File: config.mk
export PLATFORM = asap7
export DESIGN_NAME = m_7segarb
export DESIGN_NICKNAME = d
export VERILOG_FILES = /design/src/rtl/m_7segarb.sv
export SDC_FILE = /design/constraint.sdc
export NUM_CORES = 1
export LEC_CHECK = 0
export BUFFER_PORTS_ARGS = -buffer_cell BUFx2_ASAP7_75t_R
export CORE_ASPECT_RATIO = 0.5
export CORE_MARGIN = 1.2
export CORE_UTILIZATION = 50
export CORNER = WC
export CTS_CLUSTER_SIZE = 24
export DETAILED_ROUTE_END_ITERATION = 10
export PLACE_DENSITY = 0.76
export SYNTH_ARGS = -nofsm -noshare
export SYNTH_HDL_FRONTEND = slang
export SYNTH_SLANG_ARGS = --single-unit
File: constraint.sdc
# times in ps, capacitances in fF
create_clock -name w_clk -period 1540 [get_ports w_clk]
set_input_delay 462 -clock w_clk [delete_from_list [all_inputs] [get_ports w_clk]]
set_output_delay 462 -clock w_clk [all_outputs]
set_load 2 [all_outputs]
File: src/rtl/m_7segarb.sv
// rtl/m_7segarb.sv - round-robin owner arbiter for the shared 7-segment display
//
// Purpose:
//   Shares one 8-digit 7-segment display between four requesters. One owner
//   at a time drives the display word. An owner keeps the display for at
//   least MINHOLD cycles so the value stays readable. Once it has held the
//   display for MAXHOLD cycles, any other pending requester preempts it.
//   Exactly one idle cycle separates consecutive owners.
//
// Ports:
//   w_clk   in   1    system clock, all state on rising edge
//   w_rst   in   1    asynchronous active-high reset
//   w_req   in   4    level-sensitive request, bit i = requester i
//   w_din   in   128  requester data, requester i at [32*i+31:32*i]
//   r_gnt   out  4    one-hot grant, 0 when no owner
//   r_idx   out  2    index of the current or most recent owner
//   r_busy  out  1    high while an owner holds the display
//   r_dout  out  32   display word, feeds m_7segcon w_din

module m_7segarb #(
  parameter int MINHOLD = 50000000,
  parameter int MAXHOLD = 250000000
) (
  input  logic         w_clk,
  input  logic         w_rst,
  input  logic [3:0]   w_req,
  input  logic [127:0] w_din,
  output logic [3:0]   r_gnt,
  output logic [1:0]   r_idx,
  output logic         r_busy,
  output logic [31:0]  r_dout
);

  localparam logic [31:0] MIN_H = 32'(MINHOLD);
  localparam logic [31:0] MAX_H = 32'(MAXHOLD);

  typedef enum logic {IDLE, OWN} state_t;

  state_t      state;
  logic [1:0]  r_last;
  logic [31:0] r_hcnt;

  logic [31:0] din_a [4];
  logic [1:0]  sel;
  logic [1:0]  cand;
  logic        found;
  logic        rel;
  logic        pre;

  genvar g;
  generate
    for (g = 0; g < 4; g++) begin : g_lane
      assign din_a[g] = w_din[32*g +: 32];
    end
  endgenerate

  // Round-robin search starting just after the last owner; the k=4 step
  // wraps back to r_last itself so it is considered last.
  always_comb begin
    sel   = 2'd0;
    cand  = 2'd0;
    found = 1'b0;
    for (int k = 1; k <= 4; k++) begin
      cand = r_last + k[1:0];
      if (!found && w_req[cand]) begin
        sel   = cand;
        found = 1'b1;
      end
    end
  end

  // Both exit tests look at the hold count before this edge's increment.
  assign rel = (r_hcnt >= MIN_H) && !w_req[r_idx];
  assign pre = (r_hcnt >= MAX_H) && (|(w_req & ~r_gnt));

  always_ff @(posedge w_clk or posedge w_rst) begin
    if (w_rst) begin
      state  <= IDLE;
      r_gnt  <= 4'b0000;
      r_idx  <= 2'd3;
      r_last <= 2'd3;
      r_busy <= 1'b0;
      r_dout <= 32'd0;
      r_hcnt <= 32'd0;
    end else begin
      case (state)
        IDLE: begin
          if (found) begin
            state  <= OWN;
            r_gnt  <= 4'b0001 << sel;
            r_idx  <= sel;
            r_last <= sel;
            r_busy <= 1'b1;
            r_hcnt <= 32'd1;
            r_dout <= din_a[sel];
          end else begin
            r_gnt  <= 4'b0000;
            r_busy <= 1'b0;
          end
        end
        OWN: begin
          if (rel || pre) begin
            // Display word and owner index are left as they were so the
            // screen does not flicker through the gap cycle.
            state  <= IDLE;
            r_gnt  <= 4'b0000;
            r_busy <= 1'b0;
            r_hcnt <= 32'd0;
          end else begin
            r_dout <= din_a[r_idx];
            if (r_hcnt < MAX_H) begin
              r_hcnt <= r_hcnt + 32'd1;
            end
          end
        end
        default: begin
          state <= IDLE;
        end
      endcase
    end
  end

endmodule

After elaboration in Yosys (flattened, before gate mapping)
Cells that the tools add are included.

Order comparisons: 9. Eq/ne operators: 4. Reduce and logical (&&, ||, !) cells: 14. Shift-type cells: 1. Muxes and demuxes: 37. Bitwise gates (word level): 5. $add $sub $neg: 4.

Operator list (number): $mux 32 (9); $bmux 32 s2 (2); $pmux 32 s2 (2); $add 32x1->32 const B (1); $ge 32x26->1 const B (1); $ge 32x28->1 const B (1); $lt 32x28->1 const B (1); $lt 2x3->1 const B (4); $mux 1 (11); $bmux 1 s2 (4); $mux 2 (4); $mux 4 (2); $pmux 4 s2 (1); $ge 3x3->1 const B (2); $not 2->3 (2); $reduce_and 2->1 (3); $logic_and 1x1->1 (5); $add 2x2->2 const B (2); $and 4x4->4 (1); $logic_not 1->1 (4); $ne 2x2->1 const B (2); $not 4->4 (1); $pmux 1 s2 (2); $reduce_or 4->1 (1); 6 further kinds (6).

Register bits: 72. Bits of input ports: 134. Output and inout bits: 39.

Logic depth before layout (Yosys ltp)
Gate-level depths: netlist of the first run.

Word-level depth: 19. Depth in mapped cells: 11. Depth with buffers taken out: 7.

Worst setup path after synthesis of the first run
Ideal clock, no wire load.

Path kind: input -> register. Start: input port w_req[3]. End: register r_dout[11]. Cell stages on the path: 11. Setup slack: 629.2 ps. Buffers on the path: 4. Library setup time: 39.1 ps. Data required time: 1500.9 ps. Arrival: 871.7 ps. Cells stage by stage: BUFx2 > INVx1 > OR3x1 > AO32x1 > BUFx2 > BUFx2 > BUFx2 > NAND2x1 > OA211x2 > OA31x2 > OAI21x1.

Word-level cells in the longest chain between the ends: 18.

Ends and longest elaborated chain: start, declared (RTL line 26) `input logic [3:0] w_req,`; $bmux 1 s2 (RTL line 65) `if (!found && w_req[cand]) begin`; $mux 1 (not written as such) (RTL line 65); $mux 1 (RTL line 65); $logic_not 1->1 (RTL line 65); $logic_and 1x1->1 (RTL line 65); $mux 1 (RTL line 65); $logic_not 1->1 (RTL line 65); $logic_and 1x1->1 (RTL line 65); $mux 1 (RTL line 65); $logic_not 1->1 (RTL line 65); $logic_and 1x1->1 (RTL line 65); $mux 2 (RTL line 65); $not 2->3 (not written as such) (RTL line 95) `r_dout <= din_a[sel];`; $bmux 32 s2 (RTL line 95); $mux 32 (not written as such) (2 in a row) (RTL line 95); $mux 32 (RTL line 88) `if (found) begin`; $pmux 32 s2 (RTL line 86) `case (state)`; end signal, assigned (RTL line 95); end signal, assigned (RTL line 110) `r_dout <= din_a[r_idx];`; end, declared (RTL line 31) `output logic [31:0] r_dout`.

Parallel ways exist; a longest one is shown, timed or not. The select of a mux whose other input is x is not followed. A chain may end at the register's enable or synchronous reset.

Final worst setup path of the first run
Start: input port w_req[3]. End: register r_dout[31].

Same word-level chain as after synthesis.

==> run metrics, run 1 <==
status complete, no violations; synth cell count leaders 114 x OA211x2, 113 x NAND2x1, 97 x INVx1; Die X 22.0 um; largest cells by area after synthesis DFFASRHQNx1 28%, OA211x2 14%, NAND2x1 10%, BUFx2 6.9%, OAI21x1 5.2%; synth warn 1; DPL Wire Length ~1700 um; f_max 1040 MHz; Post-CTS Resized 0; DRT Pass-1 Iters 4; PnR worst setup slack 579 ps; share of cells above drive strength 1 0.404; endpoints failing hold 0; maximum vdd drop 0.00149 V; Avg Cell Area, Syn 0.120 um2; worst-margin pin slew 280 ps; RSZ-0062 raised after global routing false; Die Ht around 12 um; startpoint types primary input; M2 WL approximately 800 um; WP data required about 1600 ps; Clock Latency Late Sink between 90 and 100 ps; Detailed Route Iter0 Violations between 200 and 300; clock transition at the registers of the reported paths 35 ps; GRT Overall Usage 0.103; Final GP Congestion ~0.54; Setup crit end kind flop; M4 WL 263 um; Synth Flop Type DFFASRHQNx1; Yosys reg bits between 70 and 80; Setup-failing EPs final 0; vias in the first global route 7655; total grt overflow 0; # DRC 0; area leader, netlist DFFASRHQNx1; starting density of the core 0.521; CTS tree built; register area share after synthesis 0.284; WS Path Type in -> reg; routed wl M3 approximately 1100 um; Rows 35; Max-Cap Viols 0; CORE AREA 185 um2; number of port buffers 172; CP max FO 78; global-route wire length before repair 3670 um; most numerous cell in the Yosys netlist OA211x2; setup tns final 0 ps; io pins approximately 170; nets 1107; clock skew 7.28 ps; Pleak 1060 nW; count of cell types in the netlist 32; number of diodes 0; total number of vias 8344; highest routed layer M5; Min Clock Period, post-route about 960 ps; Pwr Density 2940 nW/um2; Worst slew margin 0.123; CTS H-tree lvls 3; largest buffer count on any clock path 2; Cells after Synth 802; die area 269 um2; Post-CTS Hold Buffers 0; Hold Crit Class reg -> reg; CTS root buffer BUFx4; Via density around 8.0; Final Max Tran Viols 0; Synth Cell Area 96.2 um2; detailed-route wire length per cell 2.24 um; final wirelength 2350 um; Power Total about 0.32 mW; Hold WS approximately 87 ps; Yosys top cell area share 0.284; Placement Setup Slack 505 ps; period utilization 0.624; clock sink total 72; setup bufs post-CTS 0; Num CTS Buffers 9; Final ANT Viol Nets 0; Layout area overhead 14.0%; largest net degree at the start of global routing 104; asr flop ratio synth 1.00; WP data arrival 1017 ps
placed cells by master, fill, tap and decap left out, types with 22 or more instances in the layout:
cell type    count
BUFx2          181
OA211x2        114
NAND2x1        113
INVx1           95
DFFASRHQNx1     72
TIEHIx1         72
OAI21x1         43
OR3x1           36
AO21x1          33
AND3x1          26
OR4x1           24
OR2x2           22
path summary, 6_finish.rpt:
kind | startpoint | end | slack (ps) | cells after the start
max | w_req[3] | r_dout[31] | 579 | 9
min | r_hcnt[30] | r_hcnt[30] | 87 | 1
max reg2reg | r_hcnt[13] | r_dout[8] | 769 | 8
min reg2reg | r_hcnt[30] | r_hcnt[30] | 87 | 1
max in group asynchronous | w_rst | r_busy | 927 | 3
min in group asynchronous | w_rst | r_hcnt[29] | 401 | 2
through the flow:
stage | instance area, um2 | util | cells
floorplan | 99.3 | - | 873
global placement | 108 | 0.584 | 1032
detailed placement | 108 | 0.584 | 1032
CTS | 110 | 0.593 | 1048
global route | 110 | 0.593 | 1048
finish | 110 | 0.593 | 1048
sequential cells by signal (all words and copies together), names as in the netlist:
name,cells
r_hcnt,32
r_last,2
state,1
r_busy,1
r_dout,32
r_gnt,4
logic make-up (layout without fill, tap and decap cells):
group	after synthesis	in the layout	share of synthesized area
buf+inv	190	295	0.116
compound gates	272	272	0.349
flops	72	72	0.284
xor+xnor	2	2	0.00349
simple gates	265	265	0.248
other cells	1	72	0.000455
layout make-up:
| class | count | area [um2] |
|---|---|---|
| clock buffers | 12 | 1.37 |
| clock inverters | 4 | 0.321 |
| fillers | 1037 | 75.1 |
| inverters | 97 | 4.29 |
| multi-input cells | 539 | 57.8 |
| flip-flops and latches | 72 | 27.3 |
| well taps | 70 | 2.04 |
| tie cells | 72 | 3.15 |
| repair buffers | 182 | 13.4 |
report_power, final:
group          internal [mW]  switching, mW
logic                  0.112          0.116
clock network         0.0135         0.0162
registers             0.0579        0.00623
total                  0.183          0.138
worst max-delay path, cell delays in order:
cell and delay [ps]:
BUFx2 37, INVx1 31, OR3x1 34, AO32x2 113
BUFx5 131, NAND2x1 28, OA211x2 66, OA31x2 41
OAI21x1 19
routing by layer:
metal  up-vias  global-route usage
M1        3089                   -
M2        4503               0.218
M3         604               0.206
M4         148              0.0373
M5           0              0.0458
M6           0                   0
M7           -                   0
Power figures use the tool's default switching activity.
==> run 2, diff against run 1 <==
==> constraint.sdc (replaced) <==
# times in ps, capacitances in fF
create_clock -name w_clk -period 975 [get_ports w_clk]
set_input_delay 292.5 -clock w_clk [delete_from_list [all_inputs] [get_ports w_clk]]
set_output_delay 292.5 -clock w_clk [all_outputs]
set_load 2 [all_outputs]
==> run 2 against run 1 <==
Register-to-register slack worse by 480 ps. Count of clock-buffer cells in the layout is the same. Critical endpoint is now r_dout[11]. Design area up 0.55%. Die area stayed put. Sequential share of layout area down 0.14 points. Largest power group unchanged. Worst setup slack worse by 350 ps. Sequential cell count is the same.
==> run metrics, run 2 (same netlist as run 1, synthesis figures left out) <==
number of diodes 0; DRT Pass-1 Iters 4; R2R Setup Slk just under 300 ps; Final ANT Viol Nets 0; share of cells above drive strength 1 0.408; Die X 22.0 um; fill count 1078; Final GP Congestion 0.558; PnR worst setup slack 226 ps; Rows 35; clock sink total 72; CP max FO 31; # DRC 0; nets roughly 1100; setup tns final 0 ps; biggest regs r_dout (32), r_hcnt (32), r_gnt (4); startpoint types primary input; Final Max Tran Viols 0; die area 269 um2; GRT Overall Usage 0.104; CTS root buffer BUFx4; detailed-route wire length per cell 2.24 um; f_max roughly 1300 MHz; Min Clock Period, post-route between 700 and 800 ps; number of port buffers 172; Area after DPL around 110 um2; commonest cells after routing, fill and taps aside 185 x BUFx2, 114 x OA211x2, 113 x NAND2x1; dpl cells 1039; Post-CTS Hold Buffers 0; Layout area overhead 14.6%; Pwr Density 4610 nW/um2; DPL Wire Length between 1500 and 2000 um; WP data required about 1000 ps; Max-Cap Viols 0; worst-margin pin slew 281 ps; clock transition at the registers of the reported paths 35 ps; period utilization 0.768; RSZ-0062 raised after global routing false; Num CTS Buffers 9; io pins 173; endpoints failing hold 0; most common cell after layout, fill and taps aside BUFx2; Hold Crit Class reg -> reg; largest buffer count on any clock path 2; total grt overflow 0; Clock Latency Late Sink 92 ps; total number of vias 8383; Hold WS 86.0 ps; Final Cell Area 110 um2; vias in the first global route 7724; global-route wire length before repair around 3700 um; final wirelength ~2400 um; largest net degree at the start of global routing a little over 60; WP data arrival 807 ps; Via density roughly 8; Pleak 1070 nW; WS Path Type in -> reg; Die Ht 12.2 um; clock skew approximately 7.4 ps; Setup crit end kind flop; Power Total 0.509 mW; Post-CTS Resized 0; Placement Setup Slack 142 ps; CTS tree built; CORE AREA between 150 and 200 um2; CTS H-tree lvls 3; Finished Layout Cells 1055; Setup-failing EPs final 0; Worst slew margin 0.121; maximum vdd drop 0.00213 V; Detailed Route Iter0 Violations 225; share of the core filled with cells 0.597; starting density of the core 0.521; status complete, no violations; setup bufs post-CTS 0
[run 2: path summary, 6_finish.rpt]
path	from	endpoint	depth (start not counted)
min in group asynchronous	w_rst	r_hcnt[21]	2
max	w_req[3]	r_dout[11]	10
min reg2reg	r_hcnt[28]	r_hcnt[28]	1
min	r_hcnt[28]	r_hcnt[28]	1
max in group asynchronous	w_rst	r_hcnt[24]	3
max reg2reg	r_last[1]	r_dout[11]	9
[run 2: worst max-delay path: stages]
cell     delay (ps)
BUFx2            38
INVx1            31
OR3x1            35
AO32x2          115
BUFx6f           83
BUFx5            64
NAND2x1          16
OA211x2          55
OA31x2           39
OAI21x1          19
[run 2: layout make-up]
type / instances / area [um2] / area share
tap: 70 / 2.04 / 0.0185
clock inverter: 4 / 0.335 / 0.00304
inverter: 97 / 4.29 / 0.0389
clock buffer: 12 / 1.27 / 0.0115
sequential: 72 / 27.3 / 0.248
tie: 72 / 3.15 / 0.0286
timing repair buffer: 189 / 14.1 / 0.128
multi-input combinational: 539 / 57.8 / 0.524
[run 2: power breakdown]
group	leakage (nW)	internal [mW]	switching, mW
clock network	26.3	0.0195	0.0252
logic	886	0.178	0.182
registers	158	0.0915	0.0121
total	1070	0.289	0.219
[run 2: per-layer routing]
metal	share of wire	vias to the layer above	routed length [um]	global-route usage
M6	0	0	0	0
M1	-	3103	-	-
M5	0.059	0	140	0.0359
M7	0	-	0	0
M2	0.34	4505	796	0.222
M3	0.50	630	1180	0.220
M4	0.10	145	247	0.0281
==> run 3, diff against run 2 <==
--- a/config.mk
+++ b/config.mk
@@ -12,7 +12,7 @@
 export CORNER = WC
 export CTS_CLUSTER_SIZE = 24
 export DETAILED_ROUTE_END_ITERATION = 10
-export PLACE_DENSITY = 0.76
+export PLACE_DENSITY = 0.79
 export SYNTH_ARGS = -nofsm -noshare
 export SYNTH_HDL_FRONTEND = slang
 export SYNTH_SLANG_ARGS = --single-unit
==> constraint.sdc (replaced) <==
# times in ps, capacitances in fF
create_clock -name w_clk -period 648 [get_ports w_clk]
set_input_delay 194.4 -clock w_clk [delete_from_list [all_inputs] [get_ports w_clk]]
set_output_delay 194.4 -clock w_clk [all_outputs]
set_load 2 [all_outputs]
==> run 3 against run 2 <==
Combinational power increased by 55%. Register-to-register slack lost 230 ps. Clock power rose by 53%. Final cell count is 1.2% higher. Critical path depth fell by 7. Die area did not move. Count of clock-buffer cells in the layout decreased by 1. Non-clock buffer count is 14 higher. Worst hold slack better by 1.5 ps. Design area rose by 1.4%. Routed wire length grew 2.2%. Global-route usage up 0.23 points.
==> run metrics, run 3 (same netlist as run 1, synthesis figures left out) <==
Largest stage delay, worst path 135 ps; Rows 35; Reg2Reg Depth 7; WP data required 454 ps; Pleak 1110 nW; setup tns final 0 ps; global-route wire length before repair 3770 um; vias in the first global route 8046; Final ANT Viol Nets 0; Pwr Density 6970 nW/um2; clock transition at the registers of the reported paths 37 ps; Critical R2R Capture r_hcnt[23]; CTS root buffer BUFx4; Num CTS Buffers 9; clock sink total 72; setup bufs post-CTS 0; CTS tree built; Die X 22.0 um; maximum vdd drop 0.00326 V; Final Cell Area 112 um2; fill count 988; Clock Latency Late Sink 94 ps; CTS H-tree lvls 3; f_max about 1700 MHz; Worst setup endpoint r_idx[1]; RR Startpoint r_hcnt[3]; DRT Pass-1 Iters 4; Setup-failing EPs final 0; Worst setup startpoint r_last[1]; Area after DPL about 110 um2; CP max FO 13; Die Ht ~12 um; GRT Overall Usage 0.107; Max-Cap Viols 0; commonest cells after routing, fill and taps aside 189 x BUFx2, 114 x OA211x2, 113 x NAND2x1; nets 1128; detailed-route wire length per cell roughly 2.3 um; Final GP Congestion roughly 0.57; CP Cell Sequence INVx1, BUFx2, BUFx2; WP data arrival 406 ps; CORE AREA ~180 um2; DPL Wire Length 1780 um; total grt overflow 0; Post-CTS Resized 0; Worst slew margin 0.0222; # DRC 0; clock skew between 6 and 7 ps; starting density of the core 0.521; RSZ-0062 raised after global routing false; number of port buffers 172; Setup crit end kind output port; period utilization 0.926; number of diodes 0; Detailed Route Iter0 Violations 276; Final Max Tran Viols 0; total number of vias between 8000 and 9000; status complete, no violations; Via density 7.99; die area 269 um2; R2R Setup Slk approximately 60 ps; most common cell after layout, fill and taps aside BUFx2; startpoint types flop; share of cells above drive strength 1 0.416; worst-margin pin slew ~310 ps; Slowest-stage cell, CP DFFASRHQNx1; biggest regs r_dout (32), r_hcnt (32), r_gnt (4); largest buffer count on any clock path 2; largest net degree at the start of global routing 98; Hold Crit Class reg -> reg; Layout area overhead 16.2%; io pins 173; WS Path Type reg -> out; endpoints failing hold 0; Min Clock Period, post-route 600 ps; final wirelength 2420 um; Post-CTS Hold Buffers 0; most frequent CP cell BUFx2; Hold WS 87.5 ps
-- run 3: cell count changes in the layout (fill, tap and decap cells not counted), sizes merged --
cell  delta
BUF     +13
-- run 3: area by class of cell --
| cell class | count | area [um2] | area share |
|---|---|---|---|
| clock buffer | 11 | 1.27 | 0.0113 |
| clock inverter | 4 | 0.350 | 0.00313 |
| inverter | 97 | 4.29 | 0.0383 |
| multi-input combinational | 539 | 57.8 | 0.517 |
| sequential | 72 | 27.3 | 0.244 |
| tap | 70 | 2.04 | 0.0183 |
| tie | 72 | 3.15 | 0.0282 |
| timing repair buffer | 203 | 15.6 | 0.140 |
-- run 3: worst min path at each step --
stage / to / startpoint / depth (start not counted) / slack, ps
floorplan: r_hcnt[28] / r_hcnt[28] / 1 / 83
global placement: r_hcnt[30] / r_hcnt[30] / 1 / 86
detailed placement: r_hcnt[30] / r_hcnt[30] / 1 / 86
CTS: r_hcnt[30] / r_hcnt[30] / 1 / 87
global route: r_hcnt[30] / r_hcnt[30] / 1 / 91
finish: r_hcnt[30] / r_hcnt[30] / 1 / 87
-- run 3: report_power, final --
part	leakage, nW	switching [mW]	internal, mW	total, mW
logic	928	0.279	0.277	0.557
registers	158	0.0160	0.138	0.154
clock network	27.1	0.0381	0.0302	0.0683
total	1110	0.334	0.445	0.779
-- run 3: per-layer routing --
metal	share of wire	wire length, um	GRT usage	vias up
M7	0	0	0	-
M6	0	0	0	2
M5	0.066	160	0.0417	2
M4	0.12	300	0.0419	165
M3	0.49	1180	0.223	663
M2	0.32	775	0.213	4566
M1	-	-	-	3130
-- run 3: metrics by stage --
step / utilization / std cells / total power [mW] / setup slack [ps]
floorplan: - / 873 / 0.625 / 4.80
global placement: 0.596 / 1053 / 0.702 / 30.2
detailed placement: 0.596 / 1053 / 0.710 / 22.5
CTS: 0.605 / 1068 / 0.778 / 49.5
global route: 0.605 / 1068 / 0.809 / 33.2
finish: 0.605 / 1068 / 0.779 / 47.8
-- run 3: worst max-delay path: cells and delay by family, from the launching register on --
family                 cells  cell delay (ps)
buffers and inverters      3              176
flip-flops                 1              135
